$ cat config.mk
export PLATFORM = ihp-sg13g2
export DESIGN_NAME = serial_pattern_tx
export DESIGN_NICKNAME = d
export VERILOG_FILES = /design/src/rtl/serial_pattern_tx_pkg.sv /design/src/rtl/serial_pattern_tx_shreg.sv /design/src/rtl/serial_pattern_tx.sv
export SDC_FILE = /design/constraint.sdc
export NUM_CORES = 1
export LEC_CHECK = 0
export BUFFER_PORTS_ARGS = -buffer_cell sg13g2_buf_1
export CELL_PAD_IN_SITES_DETAIL_PLACEMENT = 0
export CELL_PAD_IN_SITES_GLOBAL_PLACEMENT = 1
export CORE_UTILIZATION = 48
export DETAILED_ROUTE_END_ITERATION = 10
export PLACE_DENSITY = 0.88
export REMOVE_ABC_BUFFERS = 1
export SYNTH_ARGS = -nofsm -noshare
export SYNTH_HDL_FRONTEND = slang
export SYNTH_SLANG_ARGS = --single-unit
$ cat constraint.sdc
create_clock -name clk -period 2.8 [get_ports clk]
set_input_delay 0.56 -clock clk [delete_from_list [all_inputs] [get_ports clk]]
set_output_delay 0.56 -clock clk [all_outputs]
set_load 0.01 [all_outputs]
$ cat src/rtl/serial_pattern_tx_pkg.sv
// Shared types and constants for the serial pattern transmitter.
// The PAR state only exists when SERIAL_PATTERN_TX_PARITY_EN is defined.
package serial_pattern_tx_pkg;

`ifdef SERIAL_PATTERN_TX_PARITY_EN
    typedef enum logic [2:0] {
        ST_IDLE = 3'd0,
        ST_PRE  = 3'd1,
        ST_DATA = 3'd2,
        ST_PAR  = 3'd3,
        ST_STOP = 3'd4
    } state_e;
`else
    typedef enum logic [2:0] {
        ST_IDLE = 3'd0,
        ST_PRE  = 3'd1,
        ST_DATA = 3'd2,
        ST_STOP = 3'd4
    } state_e;
`endif

    localparam logic PRE_BIT  = 1'b1;
    localparam logic STOP_BIT = 1'b0;

    // Width needed for a counter that must hold max(width, pre_len)-1.
    function automatic int cnt_width(input int width, input int pre_len);
        int m;
        m = (width > pre_len) ? width : pre_len;
        return (m <= 2) ? 1 : $clog2(m);
    endfunction

endpackage

$ cat src/rtl/serial_pattern_tx_shreg.sv
// WIDTH-bit load / shift-left register exposing its MSB.
module serial_pattern_tx_shreg #(
    parameter int WIDTH = 8
) (
    input  logic             clk,
    input  logic             areset_n,
    input  logic             load,
    input  logic             shift,
    input  logic [WIDTH-1:0] din,
    output logic             msb
);

    logic [WIDTH-1:0] sr_q;
    logic [WIDTH-1:0] sr_d;

    always_comb begin
        sr_d = sr_q;
        if (load) begin
            sr_d = din;
        end else if (shift) begin
            sr_d = {sr_q[WIDTH-2:0], 1'b0};
        end
    end

    always_ff @(posedge clk or negedge areset_n) begin
        if (!areset_n) begin
            sr_q <= '0;
        end else begin
            sr_q <= sr_d;
        end
    end

    assign msb = sr_q[WIDTH-1];

endmodule

$ cat src/rtl/serial_pattern_tx.sv
// Framed serial transmitter: preamble 1s, payload MSB first, optional even
// parity (SERIAL_PATTERN_TX_PARITY_EN), stop 0. Outputs are registered.
//
// state | meaning
// IDLE  | line low, waiting for a word
// PRE   | PRE_LEN preamble 1-bits
// DATA  | WIDTH payload bits, MSB first
// PAR   | even parity of payload (parity build only)
// STOP  | stop bit 0, done pulse, may accept the next word
module serial_pattern_tx
    import serial_pattern_tx_pkg::*;
#(
    parameter int WIDTH   = 8,
    parameter int PRE_LEN = 2
) (
    input  logic             clk,
    input  logic             areset_n,
    input  logic [WIDTH-1:0] data,
    input  logic             valid,
    output logic             ready,
    output logic             sout,
    output logic             busy,
    output logic             done
);

    localparam int CW = cnt_width(WIDTH, PRE_LEN);
    localparam logic [CW-1:0] PRE_LAST  = CW'(PRE_LEN - 1);
    localparam logic [CW-1:0] DATA_LAST = CW'(WIDTH - 1);

    state_e        state_q, state_d;
    logic [CW-1:0] cnt_q, cnt_d;
    logic          sout_q, sout_d;
    logic          busy_q, busy_d;
    logic          done_q, done_d;
    logic          accept;
    logic          sr_load;
    logic          sr_shift;
    logic          sr_msb;

`ifdef SERIAL_PATTERN_TX_PARITY_EN
    logic parity_q, parity_d;
`endif

    assign ready  = (state_q == ST_IDLE) || (state_q == ST_STOP);
    assign accept = valid && ready;

    serial_pattern_tx_shreg #(
        .WIDTH(WIDTH)
    ) u_shreg (
        .clk      (clk),
        .areset_n (areset_n),
        .load     (sr_load),
        .shift    (sr_shift),
        .din      (data),
        .msb      (sr_msb)
    );

    always_comb begin
        state_d = state_q;
        cnt_d   = cnt_q;
        unique case (state_q)
            ST_IDLE: begin
                if (accept) begin
                    state_d = ST_PRE;
                    cnt_d   = '0;
                end
            end
            ST_PRE: begin
                if (cnt_q == PRE_LAST) begin
                    state_d = ST_DATA;
                    cnt_d   = '0;
                end else begin
                    cnt_d = cnt_q + 1'b1;
                end
            end
            ST_DATA: begin
                if (cnt_q == DATA_LAST) begin
`ifdef SERIAL_PATTERN_TX_PARITY_EN
                    state_d = ST_PAR;
`else
                    state_d = ST_STOP;
`endif
                    cnt_d = '0;
                end else begin
                    cnt_d = cnt_q + 1'b1;
                end
            end
`ifdef SERIAL_PATTERN_TX_PARITY_EN
            ST_PAR: begin
                state_d = ST_STOP;
                cnt_d   = '0;
            end
`endif
            ST_STOP: begin
                state_d = accept ? ST_PRE : ST_IDLE;
                cnt_d   = '0;
            end
            default: begin
                state_d = ST_IDLE;
                cnt_d   = '0;
            end
        endcase
    end

    // Outputs are registered from the next state, so the first preamble bit
    // appears right after the accepting edge. The shift that consumes the MSB
    // happens on the same edge that registers it onto sout.
    always_comb begin
        sr_load  = accept;
        sr_shift = (state_d == ST_DATA);
        busy_d   = (state_d != ST_IDLE);
        done_d   = (state_d == ST_STOP);
        sout_d   = 1'b0;
        case (state_d)
            ST_PRE:  sout_d = PRE_BIT;
            ST_DATA: sout_d = sr_msb;
`ifdef SERIAL_PATTERN_TX_PARITY_EN
            ST_PAR:  sout_d = parity_q;
`endif
            ST_STOP: sout_d = STOP_BIT;
            default: sout_d = 1'b0;
        endcase
    end

`ifdef SERIAL_PATTERN_TX_PARITY_EN
    assign parity_d = accept ? ^data : parity_q;

    always_ff @(posedge clk or negedge areset_n) begin
        if (!areset_n) begin
            parity_q <= 1'b0;
        end else begin
            parity_q <= parity_d;
        end
    end
`endif

    always_ff @(posedge clk or negedge areset_n) begin
        if (!areset_n) begin
            state_q <= ST_IDLE;
            cnt_q   <= '0;
            sout_q  <= 1'b0;
            busy_q  <= 1'b0;
            done_q  <= 1'b0;
        end else begin
            state_q <= state_d;
            cnt_q   <= cnt_d;
            sout_q  <= sout_d;
            busy_q  <= busy_d;
            done_q  <= done_d;
        end
    end

    assign sout = sout_q;
    assign busy = busy_q;
    assign done = done_q;

endmodule

==> metrics.txt, run 1 <==
Core Rows=16; die area=9500 um2; Worst EP arrival=0.84 ns; FF-to-FF path depth=5; Syn Area/Cell=14.8 um2; Metal4 Wirelength=119 um; crit end category=output pin; mapped cell area=1870 um2; status=finished clean; drt pass-1 iters=4; Netlist cell types=30; Buf+Inv Stages, Crit Path=2; Seq cells post-synth=16; reg-to-reg startpoint=state_q[0]$_DFF_PN0_; number of global-route vias before repair=1,000; fmax=716 MHz; gpl congestion=0.455; hold path start=u_shreg.sr_q[0]$_DFFE_PN0P_; CTS Sinks=16; Setup WS post-layout=1.40 ns; hold crit path type=reg -> reg; vias=967; Slowest cell on crit path=dfrbpq_1; area share of the largest cell type after synthesis=41.8%; cts-stage hold buffer count=0; Synth area leader=dfrbpq_1; Most common cell on crit path=buf_1; wl on Metal2=1.79 mm; leading cell type by number of instances after synthesis=a21oi_1; CP Class=reg -> out; CTS Buffer Depth=2; global-route usage over all layers=5.68%; TritonCTS clock tree=done; Critical Path Start Type=flip-flop; Slew Limit Headroom=79.0%; DR iter-0 viols=106; Final Max Slew Viols=0; share of the yosys chip area belonging to registers=41.8%; synth top area cells=dfrbpq_1 (42%), a21oi_1 (12%), o21ai_1 (5.8%), nand2_1 (5.0%), nand4_1 (4.1%); Worst-path clk slew=0.04 ns; largest fanout on the critical path=8; Crit path max-delay family=buffers and inverters; Syn Inst Count=127; I/O Buffers=14; IO Count=15; Worst Skew=0.00797 ns; Commonest cells post-synth=a21oi_1 (25), dfrbpq_1 (16), nand2_1 (13); Resized cells post-CTS=0; Overflow after GRT=0; initial antenna violation count=0; final core occ=51.6%; Routed Antenna Nets=0; diodes inserted=0; first-pass GRT wire length=5.77 mm; hold path cells=2; fin nets=160; P&R area growth vs syn=3.10%; drt total wl=3.46 mm; max cap viols=0; via/cell ratio=6.58; root buf cell=buf_2; worst-skew pair later-pin latency=0.19 ns; WL per Instance=23.5 um; max-fanout violation count=0; # H-tree levels=2; drt drc=0; number of CTS-inserted buffers=5; Tmin final=1.40 ns; RSZ-0062 raised after global routing=false; total power per unit cell area=473 nW/um2; final number of hold-violating endpoints=0; synthesis warning total=1; CP Cell Sequence=nor2_2 -> buf_1 -> buf_1; Final period util=49.9%; maximum VDD drop=2860 uV; Die Span Y=97.5 um; post-place setup slack=1.41 ns; FF-to-FF End=u_shreg.sr_q[0]$_DFFE_PN0P_; HPWL after detailed placement=2.55 mm; routed length on Metal3=1.55 mm; worst-margin pin slew=0.526 ns; Setup TNS=0 ns; flop2flop setup slack=1.56 ns; setup bufs post-CTS=0; largest net degree at the start of global routing=9; slowest stage delay, CP=0.25 ns; Leakage=119 nW; core box area=3740 um2; Req. time, crit path=2.24 ns; tapcell count=0; hold endpoint=u_shreg.sr_q[0]$_DFFE_PN0P_; # setup viols final=0; Initial Util=50.0%; Primary FF master, synth=dfrbpq_1; share of cells above drive strength 1=7.48%; Top Metal Used=Metal4; Total Power=0.914 mW; Die Span X=97.5 um
[worst reg2reg max path: stages, from the launching register on]
cell and delay (ns):
dfrbpq_1 0.24, buf_1 0.16, nor2b_2 0.08, o21ai_1 0.43, nor3_2 0.10, o21ai_1 0.10
[worst max-delay path by stage]
| stage | depth (start not counted) | end | startpoint |
|---|---|---|---|
| after CTS | 3 | ready | state_q[1]$_DFF_PN0_ |
| after detailed placement | 6 | u_shreg.sr_q[2]$_DFFE_PN0P_ | valid |
| final | 3 | ready | state_q[1]$_DFF_PN0_ |
| after floorplan | 1 | ready | state_q[0]$_DFF_PN0_ |
| after global placement | 6 | u_shreg.sr_q[2]$_DFFE_PN0P_ | valid |
| after global routing | 3 | ready | state_q[1]$_DFF_PN0_ |
[layout make-up]
| type | count | area [um2] |
|---|---|---|
| flip-flops and latches | 16 | 784 |
| clock buffers | 5 | 45.4 |
| inverters | 10 | 56.2 |
| multi-input cells | 92 | 873 |
| fillers | 227 | 1810 |
| repair buffers | 24 | 174 |
[state kept, by name, indices dropped and copies added, names as in the netlist]
name          flops
u_shreg.sr_q      8
cnt_q             3
state_q           2
busy              1
done              1
sout              1
[power breakdown]
part / switching, mW / total [mW] / internal (mW)
Clock: 0.0499 / 0.0853 / 0.0353
Sequential: 0.0587 / 0.509 / 0.450
Combinational: 0.194 / 0.320 / 0.125
[metal layers]
layer | vias to the layer above | global-route usage [%]
Metal1 | 496 | -
Metal2 | 444 | 13.9
Metal3 | 27 | 9.22
Metal4 | 0 | 0.212
Metal5 | - | 0
[metrics by stage]
stage | cells | area, um2 | hold WS, ns
final | 147 | 1930 | 0.307
after global routing | 147 | 1930 | 0.344
after CTS | 147 | 1930 | 0.309
after detailed placement | 142 | 1890 | 0.295
after global placement | 142 | 1890 | 0.287
after floorplan | 118 | 1710 | 0.272
[logic make-up after synthesis]
group / after synthesis / synth area share [%]
AND/OR/NAND/NOR: 48 / 23.7
AO/OA/AOI/OAI: 42 / 21.3
buffers and inverters: 19 / 11.6
flip-flops: 16 / 41.8
XOR/XNOR: 2 / 1.55
[cells in the final DEF (no fill, tap or decap)]
cell type / n
dfrbpq_1: 16
nand4_1: 7
nor2b_1: 3
a21o_1: 1
nand3_1: 8
inv_1: 9
o21ai_1: 12
buf_1: 24
nor3_2: 1
nand2_1: 13
nand2b_1: 1
xnor2_1: 2
nor3_1: 3
a21oi_2: 1
or3_1: 1
a22oi_1: 2
buf_2: 5
a21oi_1: 25
nand2b_2: 1
and2_1: 2
inv_2: 1
a221oi_1: 1
or2_1: 1
and4_1: 1
nor2_1: 4
nor2_2: 1
nor2b_2: 1
Note: power is estimated with default switching activity, not from simulation.
==> run 2: changes to the inputs <==
Settings changed: ABC_AREA set to 1, CORE_UTILIZATION 48 to 38, PLACE_DENSITY 0.88 to 0.78.
Clock period 2.8 ns to 1.15 ns, I/O delays scaled along.
==> run 2 against run 1 <==
Combinational power rose by 75%. Clock-buffer cell count did not move. Largest cell class is now sequential cells. Hold slack got worse by 0.071 ns. Design area fell by 14%. Synthesized cell count fell by 23%. Sequential power rose by 120%. Non-clock buffer count fell by 2. Flip-flop and latch count did not move.
==> metrics.txt, run 2 <==
mapped cell area=1470 um2; drt total wl=2.38 mm; cts-stage hold buffer count=0; Synth area leader=dfrbpq_1; largest net degree at the start of global routing=9; Initial Util=39.2%; reg-to-reg startpoint=cnt_q[1]$_DFFE_PN0P_; worst-margin pin slew=0.276 ns; biggest regs=u_shreg.sr_q (8), cnt_q (3), state_q (2); mux share of post-synthesis cell area=0%; GR Util Metal3=6.44%; CP Cell Sequence=nand3_1 -> nand2_2 -> nand3_1 -> nand2_1 -> nand2_1; diodes inserted=0; share of the yosys chip area belonging to registers=53.3%; FF-to-FF End=u_shreg.sr_q[6]$_DFFE_PN0P_; Setup TNS=0 ns; RSZ-0062 raised after global routing=false; # setup viols final=0; Tmin final=0.975 ns; IO Count=15; Largest register FFs=8; Leakage=134 nW; Final Max Slew Viols=0; Seq cells post-synth=16; area share of the largest cell type after synthesis=53.3%; Final period util=84.7%; Syn Inst Count=98; CP Class=reg -> reg; fillers=242; Commonest cells post-synth=nand2_1 (29), dfrbpq_1 (16), inv_1 (14); synth top area cells=dfrbpq_1 (53%), nand2_1 (14%), nand4_1 (5.9%), o21ai_1 (5.6%), inv_1 (5.2%); Critical Path Start Type=flip-flop; flop2flop setup slack=0.18 ns; Die Span Y=97.2 um; vias=644; CTS Sinks=16; slowest stage delay, CP=0.26 ns; Worst-path clk slew=0.05 ns; final number of hold-violating endpoints=0; largest fanout on the critical path=7; die area=9450 um2; Internal=1.36 mW; XOR/XNOR share of the synthesized area=0.988%; Resized cells post-CTS=0; DR iter-0 viols=49; Die Span X=97.2 um; status=finished clean; TritonCTS clock tree=done; max-fanout violation count=0; FF-to-FF path depth=5; Largest Register=u_shreg.sr_q; simple-gate share of the synthesized area=31.7%; root buf cell=buf_2; worst-skew pair later-pin latency=0.18 ns; routing usage on Metal4=0%; crit path from=cnt_q[1]$_DFFE_PN0P_; synthesis warning total=1; # H-tree levels=2; Req. time, crit path=1.21 ns; first-pass GRT wire length=4.01 mm; Routed Antenna Nets=0; Syn Area/Cell=15.0 um2; drt drc=0; Worst Skew=0.00632 ns; Finished Cell Area=1660 um2; crit end category=flip-flop; share of cells above drive strength 1=8.94%; WL per Instance=19.4 um; Net Sw Frac=28.2%; leading cell type by number of instances after synthesis=nand2_1; Core Rows=16; Sequential Power Share=60.0%; I/O Buffers=14; maximum VDD drop=11,100 uV; Netlist cell types=18; total power per unit cell area=1140 nW/um2; setup bufs post-CTS=0; CTS Buffer Depth=2; final core occ=44.3%; max cap viols=0; placed cell areas=1610 um2; Psw=0.534 mW; Logic pwr share=29.6%; fin nets=136; Metal2 usage=10.3%; core box area=3740 um2; busiest grt layer=Metal2; HPWL after detailed placement=1.93 mm; post-synthesis compound-gate area fraction=7.78%; drt pass-1 iters=4; Overflow after GRT=0; Clk pwr share=10.4%; most frequent cells in the layout=nand2_1 (29), buf_1 (22), dfrbpq_1 (16), inv_1 (14), o21ai_1 (9); fmax=1030 MHz; number of global-route vias before repair=674; tapcell count=0; P&R area growth vs syn=13.0%; Primary FF master, synth=dfrbpq_1; largest family of logic cells by synthesized area=simple AND/OR/NAND/NOR gates; hold crit path type=in -> async; Slowest cell on crit path=nand3_1; via/cell ratio=5.24; gpl congestion=0.459; leading cell type in the layout, fill and taps excluded=nand2_1; Worst EP arrival=1.03 ns; initial antenna violation count=0; global-route usage over all layers=4.07%; Slew Limit Headroom=89.0%; number of CTS-inserted buffers=5
[run 2: layout make-up]
| cell class | count | area (um2) | area share (%) |
|---|---|---|---|
| inverter | 14 | 76.2 | 4.59 |
| clock buffer | 5 | 45.4 | 2.73 |
| timing repair buffer | 22 | 160 | 9.62 |
| multi-input combinational | 66 | 595 | 35.8 |
| sequential | 16 | 784 | 47.2 |
[run 2: cell families after synthesis]
group / after synthesis
simple gates: 53
compound gates: 12
xor+xnor: 1
flops: 16
buf+inv: 16
[run 2: stage by stage]
step | power, mW | instances | hold WS (ns) | worst slack, ns
after CTS | 1.92 | 123 | 0.235 | 0.152
after global placement | 1.70 | 118 | 0.286 | 0.212
after detailed placement | 1.72 | 118 | 0.292 | 0.159
after global routing | 2.04 | 123 | 0.215 | 0.0373
final | 1.89 | 123 | 0.236 | 0.175
after floorplan | 1.53 | 96 | 0.276 | 0.205
[run 2: how the worst max path moves through the flow]
stage,endpoint,slack (ns)
6_report,u_shreg.sr_q[6]$_DFFE_PN0P_,0.18
5_1_grt,u_shreg.sr_q[5]$_DFFE_PN0P_,0.04
4_1_cts,u_shreg.sr_q[7]$_DFFE_PN0P_,0.15
3_5_place_dp,u_shreg.sr_q[2]$_DFFE_PN0P_,0.16
3_3_place_gp,u_shreg.sr_q[4]$_DFFE_PN0P_,0.21
2_1_floorplan,u_shreg.sr_q[1]$_DFFE_PN0P_,0.21
[run 2: power by group through the flow]
stage	Clock (mW)	Sequential (mW)	Combinational, mW
detailed placement	0	1.15	0.573
floorplan	0	1.13	0.395
global placement	0	1.14	0.559
CTS	0.205	1.14	0.574
global route	0.229	1.15	0.659
finish	0.197	1.14	0.559
[run 2: per-layer routing]
layer   share of wire [%]  wire (um)  up-vias
Metal4               0.42         10        0
Metal5                  0          0        -
Metal1                  -          -      383
Metal3                 46       1090        2
Metal2                 54       1280      259
[run 2: critical path: cells and delay by family, from the launching register on]
kind,cells,cell delay (ns)
and+or+nand+nor,5,0.64
DFF,1,0.23
==> run 3: changes to the inputs <==
Settings changed: ABC_AREA 1 to 0, CORE_UTILIZATION 38 to 44, PLACE_DENSITY 0.78 to 0.82.
Clock period 1.15 ns to 0.9 ns, I/O delays scaled along.
==> run 3 against run 2 <==
The flow now finishes with violations (setup timing). Hold slack lost 0.082 ns. Clock skew is essentially flat. Register-to-register slack lost 0.18 ns. Utilization grew 13 points. Worst setup slack lost 0.19 ns. Clock power grew 34%. Cell count grew 37%. Sequential share of layout area shrank 12 points. Clock-buffer cell count is the same. Die area grew 6.4%. Design area grew 36%. Critical path type is now reg -> out.
==> metrics.txt, run 3 (synthesized netlist as in run 1, its figures left out) <==
status=finished with violations; failing checks=setup timing; Largest Register=u_shreg.sr_q; most frequent cells in the layout=buf_1 (29), a21oi_1 (21), nand2_1 (13), buf_2 (13); number of global-route vias before repair=1,031; Hold Worst Slack=0.154 ns; Worst EP arrival=0.73 ns; CP Class=reg -> out; leading cell type in the layout, fill and taps excluded=buf_1; Final period util=102%; fin nets=181; largest fanout on the critical path=5; Final Max Slew Viols=0; number of CTS-inserted buffers=5; post-place setup slack=-0.0287 ns; Finished Cell Area=2250 um2; fillers=241; final number of hold-violating endpoints=0; diodes inserted=0; P&R area growth vs syn=20.0%; fmax=1090 MHz; # H-tree levels=2; TritonCTS clock tree=done; max cap viols=0; IO Count=15; share of cells above drive strength 1=22.6%; initial antenna violation count=0; Core Rows=16; vias=1,041; Worst-path clk slew=0.05 ns; root buf cell=buf_2; slowest stage delay, CP=0.20 ns; biggest regs=u_shreg.sr_q (8), cnt_q (3), state_q (2); Worst Skew=0.00626 ns; Critical Path Start Type=flip-flop; first-pass GRT wire length=6.21 mm; I/O Buffers=14; die area=10,100 um2; via/cell ratio=6.20; crit end category=output pin; Routed Antenna Nets=0; Largest register FFs=8; HPWL after detailed placement=2.81 mm; drt pass-1 iters=4; Die Span X=100 um; Slowest cell on crit path=dfrbpq_2; drt drc=0; gpl congestion=0.457; maximum VDD drop=6410 uV; RSZ-0062 raised after global routing=true; worst-margin pin slew=0.206 ns; global-route usage over all layers=5.84%; drt total wl=3.78 mm; Die Span Y=100 um; DR iter-0 viols=71; # setup viols final=2; Overflow after GRT=0; tapcell count=0; WL per Instance=22.5 um; Initial Util=47.8%; Final Instance Count excl. Fillers=168; placed cell areas=2070 um2; CP Cell Sequence=buf_1 -> nor2_2 -> buf_8 -> buf_8; core box area=3920 um2; hold crit path type=in -> reg; largest net degree at the start of global routing=9; total power per unit cell area=1470 nW/um2; Slew Limit Headroom=91.8%; Req. time, crit path=0.72 ns; CTS Buffer Depth=2; max-fanout violation count=0; Tmin final=0.914 ns; worst-skew pair later-pin latency=0.18 ns; Placed Cells=158; Setup WS post-layout=-0.0138 ns; Most common cell on crit path=buf_8; Leakage=113 nW; CTS Sinks=16
==> run 3: changes by cell type in the layout (fill, tap and decap cells not counted), sizes merged, moves of 3 or more <==
cell   delta
nor2      +3
a21oi    +25
inv       -4
nand2    -19
o21ai     +3
nand3     +3
nor2b     +4
buf      +23
==> run 3: final timing paths <==
path | startpoint | end | slack [ns] | cells after the start
worst max-delay path | state_q[1]$_DFF_PN0_ | ready | -0.01 | 4
worst min-delay path | data[0] | u_shreg.sr_q[0]$_DFFE_PN0P_ | 0.15 | 3
min in group asynchronous | areset_n | u_shreg.sr_q[2]$_DFFE_PN0P_ | 0.20 | 1
worst max register to register | state_q[1]$_DFF_PN0_ | u_shreg.sr_q[3]$_DFFE_PN0P_ | 0 | 6
worst min register to register | u_shreg.sr_q[0]$_DFFE_PN0P_ | u_shreg.sr_q[0]$_DFFE_PN0P_ | 0.30 | 2
max in group asynchronous | areset_n | done$_DFF_PN0_ | 0.43 | 2
==> run 3: timing repair <==
| action | CTS | global route |
|---|---|---|
| hold buffers | 0 | 0 |
| endpoints found under the hold margin | 0 | 0 |
| setup buffers | 4 | 1 |
| setup endpoints to repair | 9 | 13 |
| resized for setup | 10 | 10 |
| pin swaps | 5 | 4 |
==> run 3: critical path: cells and delay by family (launching register included) <==
family        cells  cell delay, ns
buf+inv           3            0.26
flops             1            0.20
simple gates      1            0.10
==> run 3: where the power goes <==
group / switching, mW / total [mW] / internal, mW
combinational: 0.734 / 1.48 / 0.745
clock: 0.153 / 0.263 / 0.110
sequential: 0.157 / 1.57 / 1.42
total: 1.04 / 3.31 / 2.27
==> run 3: metal layers <==
| metal | GRT usage (%) | wire length (um) | vias to the layer above | part of all wire (%) |
|---|---|---|---|---|
| Metal2 | 15.4 | 1990 | 470 | 53 |
| Metal1 | - | - | 540 | - |
| Metal4 | 0.149 | 189 | 0 | 5.0 |
| Metal3 | 8.67 | 1600 | 31 | 42 |
| Metal5 | 0 | 0 | - | 0 |
==> run 3: layout make-up <==
| class | count | area (um2) | share of cell area (%) |
|---|---|---|---|
| multi-input combinational | 92 | 904 | 40.2 |
| sequential | 16 | 791 | 35.2 |
| timing repair buffer | 45 | 454 | 20.2 |
| inverter | 10 | 56.2 | 2.50 |
| clock buffer | 5 | 45.4 | 2.02 |
==> run 3: stage by stage <==
| step | setup TNS (ns) | utilization, % | total power, mW |
|---|---|---|---|
| final | -0.0165 | 57.4 | 3.31 |
| after global routing | -0.538 | 57.4 | 3.52 |
| after CTS | -0.0537 | 56.2 | 3.22 |
| after detailed placement | -0.0900 | 52.7 | 2.78 |
| after global placement | 0 | 52.7 | 2.73 |
| after floorplan | -0.425 | - | 2.26 |
